### config.mk
export PLATFORM = asap7
export DESIGN_NAME = uart_tx_frame_gen
export DESIGN_NICKNAME = d
export VERILOG_FILES = /design/src/rtl/uart_tx_frame_gen.sv
export SDC_FILE = /design/constraint.sdc
export NUM_CORES = 1
export LEC_CHECK = 0
export ABC_CLOCK_PERIOD_IN_PS = 608
export BUFFER_PORTS_ARGS = -buffer_cell BUFx2_ASAP7_75t_R
export CAP_MARGIN = 10
export CORE_ASPECT_RATIO = 0.6
export CORE_MARGIN = 1
export CORE_UTILIZATION = 56
export CORNER = TC
export CTS_BUF_LIST = BUFx8_ASAP7_75t_R
export DETAILED_ROUTE_END_ITERATION = 8
export MAX_ROUTING_LAYER = M5
export PLACE_DENSITY = 0.79
export SETUP_SLACK_MARGIN = 2.0
export SYNTH_ARGS = -nofsm -noshare
export SYNTH_HDL_FRONTEND = slang
export SYNTH_SLANG_ARGS = --single-unit
### constraint.sdc
# times in ps, capacitances in fF
create_clock -name CLK -period 608 [get_ports CLK]
set_input_delay 91.2 -clock CLK [delete_from_list [all_inputs] [get_ports CLK]]
set_output_delay 91.2 -clock CLK [all_outputs]
set_load 2 [all_outputs]
### src/rtl/uart_tx_frame_gen.sv
// UART transmit frame generator: start bit, LSB-first payload, optional parity, one or two stop bits.
// One bit per baud TICK; TX_OUT, BUSY and FRAME_DONE are registered and follow the state entered on each edge.
module uart_tx_frame_gen #(
  parameter int DATA_WIDTH = 8
) (
  input  logic                  CLK,
  input  logic                  RST,
  input  logic                  TICK,
  input  logic [DATA_WIDTH-1:0] P_DATA,
  input  logic                  DATA_VALID,
  input  logic                  PAR_EN,
  input  logic                  PAR_TYP,
  input  logic                  STOP2,
  output logic                  TX_OUT,
  output logic                  BUSY,
  output logic                  FRAME_DONE
);

  localparam int CNT_W = $clog2(DATA_WIDTH);
  localparam logic [CNT_W-1:0] LAST_BIT = CNT_W'(DATA_WIDTH - 1);

  typedef enum logic [2:0] {
    S_IDLE,
    S_WAIT,
    S_START,
    S_DATA,
    S_PARITY,
    S_STOP
  } state_t;

  state_t                r_state;
  logic [DATA_WIDTH-1:0] r_shift;
  logic [CNT_W-1:0]      r_bit_cnt;
  logic                  r_stop_cnt;
  logic                  r_par_en;
  logic                  r_stop2;
  logic                  r_parity;
  logic                  r_tx;
  logic                  r_busy;
  logic                  r_done;

  always_ff @(posedge CLK or posedge RST) begin
    if (RST) begin
      r_state    <= S_IDLE;
      r_shift    <= '0;
      r_bit_cnt  <= '0;
      r_stop_cnt <= 1'b0;
      r_par_en   <= 1'b0;
      r_stop2    <= 1'b0;
      r_parity   <= 1'b0;
      r_tx       <= 1'b1;
      r_busy     <= 1'b0;
      r_done     <= 1'b0;
    end else begin
      r_done <= 1'b0;
      case (r_state)
        S_IDLE: begin
          r_tx   <= 1'b1;
          r_busy <= 1'b0;
          if (DATA_VALID) begin
            // Frame options are frozen here so later input changes cannot corrupt the frame.
            r_shift  <= P_DATA;
            r_par_en <= PAR_EN;
            r_stop2  <= STOP2;
            r_parity <= ^P_DATA ^ PAR_TYP;
            r_busy   <= 1'b1;
            r_state  <= S_WAIT;
          end
        end
        S_WAIT: begin
          if (TICK) begin
            r_tx    <= 1'b0;
            r_state <= S_START;
          end
        end
        S_START: begin
          if (TICK) begin
            r_tx      <= r_shift[0];
            r_bit_cnt <= '0;
            r_state   <= S_DATA;
          end
        end
        S_DATA: begin
          if (TICK) begin
            if (r_bit_cnt == LAST_BIT) begin
              if (r_par_en) begin
                r_tx    <= r_parity;
                r_state <= S_PARITY;
              end else begin
                r_tx    <= 1'b1;
                r_state <= S_STOP;
              end
            end else begin
              r_shift   <= r_shift >> 1;
              r_tx      <= r_shift[1];
              r_bit_cnt <= r_bit_cnt + 1'b1;
            end
          end
        end
        S_PARITY: begin
          if (TICK) begin
            r_tx    <= 1'b1;
            r_state <= S_STOP;
          end
        end
        S_STOP: begin
          if (TICK) begin
            if (r_stop2 && !r_stop_cnt) begin
              r_stop_cnt <= 1'b1;
            end else begin
              r_stop_cnt <= 1'b0;
              r_bit_cnt  <= '0;
              r_busy     <= 1'b0;
              r_done     <= 1'b1;
              r_state    <= S_IDLE;
            end
          end
        end
        default: begin
          r_tx    <= 1'b1;
          r_busy  <= 1'b0;
          r_state <= S_IDLE;
        end
      endcase
    end
  end

  assign TX_OUT     = r_tx;
  assign BUSY       = r_busy;
  assign FRAME_DONE = r_done;

endmodule

=== Word-level counts from Yosys, hierarchy flattened ===
Cells that the tools add are included.

* Flip-flop bits (word level): 21
* Bits of input ports: 15
* Output and inout bits: 3
* Logic and storage cells: 76

* Add/subtract/negate cells: 1
* Equal/unequal tests: 15
* Mux-type cells: 33
* Bitwise operators: 3
* Reductions and logical operators: 14

{| class="wikitable"
|+ Operators with widths
! kind !! count
|-
| $mux 3 || 11
|-
| $mux 8 || 3
|-
| $ne 2x2->1 const B || 9
|-
| $pmux 3 s6 || 1
|-
| $pmux 8 s2 || 1
|-
| $mux 1 || 14
|-
| $eq 3x3->1 const B || 3
|-
| $pmux 3 s3 || 1
|-
| $reduce_and 8->1 || 1
|-
| $reduce_xor 8->1 || 1
|-
| $eq 3x2->1 const B || 2
|-
| $reduce_and 6->1 || 1
|-
| $pmux 1 s5 || 1
|-
| $reduce_and 5->1 || 1
|-
| $reduce_and 2->1 || 2
|-
| $reduce_and 4->1 || 1
|-
| $reduce_or 4->1 || 1
|-
| $add 3x1->3 const B || 1
|-
| $eq 3x1->1 const B || 1
|-
| $logic_not 3->1 || 1
|-
| $pmux 1 s3 || 1
|-
| $reduce_and 3->1 || 1
|-
| $reduce_bool 3->1 || 1
|-
| $not 1->1 || 2
|-
| other kinds (4) || 4
|}

=== Longest topological paths before layout ===
Gate-level depths: netlist of run 1.

* Depth in word-level cells: 5
* Depth in mapped cells: 6
* Gate-level depth less buffers: 5

=== Worst setup path after synthesis of run 1 ===
No wires, ideal clock.

* Kind: flip-flop to flip-flop
* Start: reg r_bit_cnt[1]
* End: reg r_shift[0]
* Library setup time: 28.3 ps
* Arrival time: 224.4 ps
* Required time: 579.7 ps
* Setup slack: 355.3 ps
* Cell stages (with the launch flop): 6
* Clock period less this slack: 252.7 ps
* Path through: DFFASRHQNx1 > OR3x1 > AND4x1 > OA22x2 > OA211x2 > AOI21x1

* Cells in the longest elaborated chain, start to end: 3

{| class="wikitable"
|+ RTL lines
! what !! line !! RTL
|-
| start: declaration || 33 || <nowiki>logic [CNT_W-1:0] r_bit_cnt;</nowiki>
|-
| start signal: assignment || 96 || <nowiki>r_bit_cnt <= r_bit_cnt + 1'b1;</nowiki>
|-
| $eq 3x3->1 || 85 || <nowiki>if (r_bit_cnt == LAST_BIT) begin</nowiki>
|-
| $ne 2x2->1 (no source line) || n/a ||
|-
| $reduce_and 4->1 (no source line) || n/a ||
|-
| end signal: assignment || 94 || <nowiki>r_shift <= r_shift >> 1;</nowiki>
|-
| end: declaration || 32 || <nowiki>logic [DATA_WIDTH-1:0] r_shift;</nowiki>
|}

No other way between the ends.
A chain may end at the register's enable or synchronous reset.

=== Worst setup path in the final report of run 1 ===
* Start: reg r_state[2]
* End: reg r_shift[0]

* Cells in the longest elaborated chain, start to end: 3
* Elaborated cells on any way between the ends: 8
* Classes of those cells: eq/ne (4); mux (1); reduce/logical (3)

{| class="wikitable"
|+ RTL lines
! what !! line !! RTL
|-
| start: declaration || 31 || <nowiki>state_t r_state;</nowiki>
|-
| start signal: assignment || 44 || <nowiki>r_state <= S_IDLE;</nowiki>
|-
| start signal: assignment || 67 || <nowiki>r_state <= S_WAIT;</nowiki>
|-
| start signal: assignment || 73 || <nowiki>r_state <= S_START;</nowiki>
|-
| $eq 3x2->1 / $logic_not 3->1 (equally long branches) || 56 || <nowiki>case (r_state)</nowiki>
|-
| $ne 2x2->1 (no source line) / $reduce_bool 2->1 (equally long branches) || n/a ||
|-
| $reduce_and 4->1 (no source line) || n/a ||
|}

Parallel ways exist; a longest one is shown, timed or not.

==> metrics.cfg, run 1 <==
[outcome]
status = finished, final reports clean

[placement]
gp_congestion = 0.606
place_ws_ps = 255
place_hpwl_um = 263
port_buffers = 17

[cells_and_area]
antennaDiodeCount = 0
seqCellArea_um2 = 7.96
area_growth_pct = 15.8
multi_input_area_um2 = 9.70
drive_above_1_share = 0.301
num-nets-final = 182
fillers = 190

[clocking]
cts_tree = built
cts_buffer_depth = 2
clk_pin_slew_worst_paths_ps = 16
h-tree-depth = 1
cts_made_buffers = 3
clockRootBuffer = BUFx8
numClockSinks = 21
cts_resized = 0
hold_buffers = 0
clock_latency_ps = 46
post-cts-setup-buffer-count = 0

[floorplanning]
start_util = 0.589
core-area_um2 = 32.2
die-area_um2 = 61.9
fp.dieW_um = 9.51
rows = 16
io_pins = 18
dieHeight_um = 6.51

[worst_setup_path]
cp-start-kind = flop
crit_start = r_state[2]
max_stage_delay_ps = 101
critPathMaxFanout = 19
worst-setup-path-type = reg2reg
critPathArrivalTime_ps = 379
worstPathBufferInverterCount = 1
reg2reg_to = r_shift[0]
timing.rr.start = r_state[2]
path_cells = INVx2 -> OR3x1 -> OA22x2 -> OA211x2 -> AOI21x1
crit_path_end_kind = flop
critical-path-top-delay-family = compound AO/OA/AOI/OAI gates
worst-r2r-setup-slack_ps = 255
required_ps = 634
slowest_stage = DFFASRHQNx1
worstRegToRegCells = 5

[routing]
wirelength_um = 342
wl_m3_um = 157
m2_length_um = 130
detail-route-antenna-nets = 0
avgRoutedWirePerCell_um = 1.73
drc_errors = 0
drtPass1Iterations = 3
wl_m4_um = 42
via_per_inst = 6.85
drt_iter0_drc = 39
vias = 1356

[sta]
period_needed_ps = 353
tightest_slew_ps = 179
slew_violations = 0
setup_viol = 0
fmax_mhz = 2830
relSlewSlack = 0.440
rsz0062_at_grt = no
skew_ps = 2.08
hold_violations = 0
layout_setup_ws_ps = 255
tns_ps = 0
post-route-period-util = 0.580

[power_and_ir_drop]
leakage_nw = 13.7
powerDensity_nw_per_um2 = 10400
vdd_drop_max_uv = 2590
fin_total_pwr_uw = 230

[grt]
grt_pass1_vias = 1252
grt_pass1_wl_um = 582
gr-usage-all-layers = 0.0979
gr-total-overflow = 0
grt_max_degree = 22

[logic_synthesis]
synthesis.area_um2 = 19.0
ys_ff_latch = 21
avgSynthCellArea_um2 = 0.145
synth_warnings = 1
synth_cell_types = 27
syn_inst = 131
ys_seq_area_frac = 0.420

[worst_hold_path]
hold_path_depth = 1
hold_end = r_shift[0]
min_from = r_shift[0]
min_path_type = reg2reg

[flow_run]
cap_violations = 0

==> cells in the mapped netlist, drive strengths merged <==
cell type  instances  area, um2
TIEHI              1     0.0437
NOR2               5      0.437
OR5                1      0.117
OAI22              3      0.437
OA211             13       1.52
NAND2             13       1.14
XOR2               2      0.321
OR2                2      0.175
AND3               6      0.525
AND4               3      0.321
AOI21              9       1.05
INV               14      0.642
BUF                6      0.627
AO22               3      0.394
DFFASRHQN         21       7.96
AO21              10      0.875
OAI21              2      0.233
AOI221             1      0.204
OA21               3      0.306
XNOR2              6      0.977
OR3                6      0.525
OA22               1      0.146
==> cell type report <==
class,instances,share of cell area
inverters,14,0.0292
well taps,32,0.0425
clock inverters,1,0.00265
multi-input cells,89,0.441
tie cells,21,0.0418
flip-flops and latches,21,0.362
repair buffers,17,0.0564
clock buffers,3,0.0239
==> layout by cell type, fill, tap and decap left out, drive strengths merged <==
cell type	n
AND3	6
OA211	13
BUF	20
OA22	1
AOI221	1
OAI22	3
AO22	3
DFFASRHQN	21
AO21	10
TIEHI	21
OR2	2
OR5	1
NAND2	13
NOR2	5
OAI21	2
OR3	6
XOR2	2
OA21	3
XNOR2	6
AOI21	9
INV	15
AND4	3
==> sequential cells by signal (all words and copies together), names as in the netlist <==
signal      flops
FRAME_DONE      1
r_bit_cnt       3
r_parity        1
BUSY            1
r_state         3
r_stop_cnt      1
r_par_en        1
r_shift         8
TX_OUT          1
r_stop2         1
==> cell families after synthesis <==
logic type / synth area share
AO/OA/AOI/OAI: 0.272
XOR/XNOR: 0.0684
buffers and inverters: 0.0669
flip-flops: 0.420
other: 0.00231
AND/OR/NAND/NOR: 0.171
==> how the worst max path moves through the flow <==
| stage | endpoint | slack [ps] | cells past startpoint |
|---|---|---|---|
| floorplan | r_shift[0] | 355 | 5 |
| global placement | r_shift[0] | 266 | 5 |
| detailed placement | r_shift[0] | 255 | 5 |
| CTS | r_shift[0] | 257 | 5 |
| global route | r_shift[0] | 241 | 5 |
| finish | r_shift[0] | 255 | 5 |
==> worst reg2reg max path, stage delays in order (launching register included) <==
cell and delay (ps):
DFFASRHQNx1 101, INVx2 32, OR3x1 87, OA22x2 58, OA211x2 41, AOI21x1 14
==> layer usage <==
layer | part of all wire | vias to the layer above | global-route usage
M4 | 0.12 | 16 | 0.0289
M5 | 0.032 | 0 | 0.0222
M7 | 0 | - | -
M1 | - | 507 | -
M2 | 0.38 | 741 | 0.181
M3 | 0.46 | 92 | 0.137
M6 | 0 | 0 | -
==> metrics by stage <==
stage	std cells	hold slack (ps)	util	area, um2
6_report	198	57.5	0.683	22.0
5_1_grt	198	58.4	0.683	22.0
4_1_cts	198	57.4	0.683	22.0
3_5_place_dp	194	57.8	0.664	21.4
3_3_place_gp	194	57.1	0.664	21.4
2_1_floorplan	151	55.0	-	19.8
==> report_power, final <==
group	total [mW]	leakage, nW	switching, mW	internal (mW)
Combinational	0.111	9.27	0.0571	0.0535
Sequential	0.0879	3.69	0.0207	0.0671
Clock	0.0311	0.767	0.0138	0.0173
(Power assumes the default switching activity.)
==> inputs of run 2 (changes only) <==
--- a/config.mk
+++ b/config.mk
@@ -5,12 +5,12 @@
 export SDC_FILE = /design/constraint.sdc
 export NUM_CORES = 1
 export LEC_CHECK = 0
-export ABC_CLOCK_PERIOD_IN_PS = 608
+export ABC_CLOCK_PERIOD_IN_PS = 284
 export BUFFER_PORTS_ARGS = -buffer_cell BUFx2_ASAP7_75t_R
 export CAP_MARGIN = 10
 export CORE_ASPECT_RATIO = 0.6
 export CORE_MARGIN = 1
-export CORE_UTILIZATION = 56
+export CORE_UTILIZATION = 54
 export CORNER = TC
 export CTS_BUF_LIST = BUFx8_ASAP7_75t_R
 export DETAILED_ROUTE_END_ITERATION = 8
==> constraint.sdc (replaced) <==
# times in ps, capacitances in fF
create_clock -name CLK -period 284 [get_ports CLK]
set_input_delay 42.6 -clock CLK [delete_from_list [all_inputs] [get_ports CLK]]
set_output_delay 42.6 -clock CLK [all_outputs]
set_load 2 [all_outputs]
==> metrics.cfg, run 2 (synthesis results as in run 1) <==
[outcome]
status = finished, final reports clean

[cells_and_area]
top_regs = r_shift: 8 flops, r_bit_cnt: 3 flops, r_state: 3 flops
drive_above_1_share = 0.324  ; +0.0225
area_growth_pct = 19.0
antennaDiodeCount = 0  ; unchanged
largest_reg_flops = 8  ; unchanged
fillers = 173  ; -8.9%
final_cell_mix = 21 x DFFASRHQNx1, 21 x TIEHIx1, 17 x BUFx2
top_register = r_shift
num-nets-final = 189  ; +3.8%
finalNonFillerCells = 205  ; +3.5%

[clocking]
cts_tree = built
cts_resized = 0  ; unchanged
numClockSinks = 21  ; unchanged
h-tree-depth = 1  ; unchanged
clk_pin_slew_worst_paths_ps = 15  ; about the same
post-cts-setup-buffer-count = 0  ; unchanged
hold_buffers = 0  ; unchanged
cts_buffer_depth = 2  ; unchanged
clock_latency_ps = 45  ; about the same
clockRootBuffer = BUFx8
cts_made_buffers = 3  ; unchanged

[placement]
port_buffers = 17  ; unchanged
placed_cells = 201  ; +3.6%
gp_congestion = 0.602  ; -0.64%
place_ws_ps = 24.8  ; -230 ps
place_hpwl_um = 256  ; -3.0%

[sta]
period_needed_ps = 257  ; -95.8 ps
hold_violations = 0  ; unchanged
post-route-period-util = 0.905  ; +0.325
fmax_mhz = 3890  ; +37%
relSlewSlack = 0.602  ; +0.162
tns_ps = 0  ; unchanged
slew_violations = 0  ; unchanged
layout_setup_ws_ps = 27.0  ; -228 ps
setup_viol = 0  ; unchanged
skew_ps = 1.40  ; -0.686 ps
tightest_slew_ps = 127  ; -51.9 ps
rsz0062_at_grt = no

[routing]
vias = 1365  ; +0.66%
wirelength_um = 327  ; -4.4%
wl_m3_um = 146  ; -7.0%
detail-route-antenna-nets = 0  ; unchanged
drc_errors = 0  ; unchanged
drtPass1Iterations = 3  ; unchanged
wl_m4_um = 34  ; -19%
m2_length_um = 137  ; +5.4%
drt_iter0_drc = 28  ; -28%
via_per_inst = 6.66  ; -2.8%
avgRoutedWirePerCell_um = 1.60  ; -7.7%

[grt]
use_m2 = 0.188  ; +0.00717
gr-total-overflow = 0  ; unchanged
busiest_layer = M2
m4_usage = 0.0240  ; -0.00495
grt_pass1_vias = 1214  ; -3.0%
grt_pass1_wl_um = 557  ; -4.3%
use_m3 = 0.120  ; -0.0173
gr-usage-all-layers = 0.0922  ; -0.00573
grt_max_degree = 18  ; -18%

[worst_setup_path]
path_cells = OR3x1 -> AND4x1 -> OA22x2 -> OA211x2 -> AOI21x1
cp-start-kind = flop
required_ps = 311  ; -323 ps
crit_path_end_kind = flop
max_stage_delay_ps = 71  ; -30 ps
critPathArrivalTime_ps = 284  ; -95 ps
critPathMaxFanout = 7  ; -12
slowest_stage = DFFASRHQNx1
worst-setup-path-type = reg2reg

[power_and_ir_drop]
powerDensity_nw_per_um2 = 22300  ; +110%
vdd_drop_max_uv = 5730  ; +120%
leakage_nw = 14.6  ; +6.1%

[floorplanning]
fp.dieW_um = 9.65  ; +1.5%
die-area_um2 = 63.6  ; +2.7%
start_util = 0.577  ; -0.0125
core-area_um2 = 32.9  ; +2.2%
rows = 16  ; unchanged
io_pins = 18  ; unchanged
dieHeight_um = 6.59  ; +1.3%

[worst_hold_path]
min_path_type = in2reg

[flow_run]
cap_violations = 0  ; unchanged

[run 2: where the power goes]
part           leakage, nW  total (mW)  internal (mW)  switching, mW
registers             3.69       0.175          0.144         0.0311
logic                 10.1       0.265          0.127          0.138
clock network        0.742      0.0642         0.0367         0.0275
[run 2: final cells by class]
class	instances	area, um2	share of cell area
inverters	14	0.642	0.0284
clock buffers	3	0.525	0.0233
flip-flops and latches	21	7.96	0.353
well taps	32	0.933	0.0413
repair buffers	24	1.85	0.0820
multi-input cells	89	9.70	0.430
tie cells	21	0.919	0.0407
clock inverters	1	0.0437	0.00194
[run 2: metrics by stage]
stage	instance area (um2)	total power, mW	hold slack [ps]	utilization
after floorplan	19.8	0.409	51.4	-
after global placement	22.0	0.436	56.8	0.669
after detailed placement	22.0	0.440	57.3	0.669
after CTS	22.6	0.503	20.1	0.686
after global routing	22.6	0.522	19.7	0.686
final	22.6	0.504	20.7	0.686
[run 2: routing by layer]
metal | vias to the layer above | share of wire
M7 | - | 0
M6 | 0 | 0
M5 | 0 | 0.028
M4 | 16 | 0.10
M3 | 94 | 0.45
M2 | 735 | 0.42
M1 | 520 | -
[run 2: final timing paths]
check,cells past startpoint,endpoint,start,slack (ps)
setup / recovery,5,r_shift[5],r_bit_cnt[2],27
hold / removal,2,r_stop2,STOP2,21
setup reg to reg,5,r_shift[5],r_bit_cnt[2],27
hold reg to reg,1,r_shift[5],r_shift[5],57
max in group asynchronous,3,r_stop_cnt,RST,184
min in group asynchronous,2,r_parity,RST,25
[run 2: worst max-delay path: cells and delay by family, from the launching register on]
kind	cells	cell delay, ps
compound gates	3	91
flops	1	71
simple gates	2	76
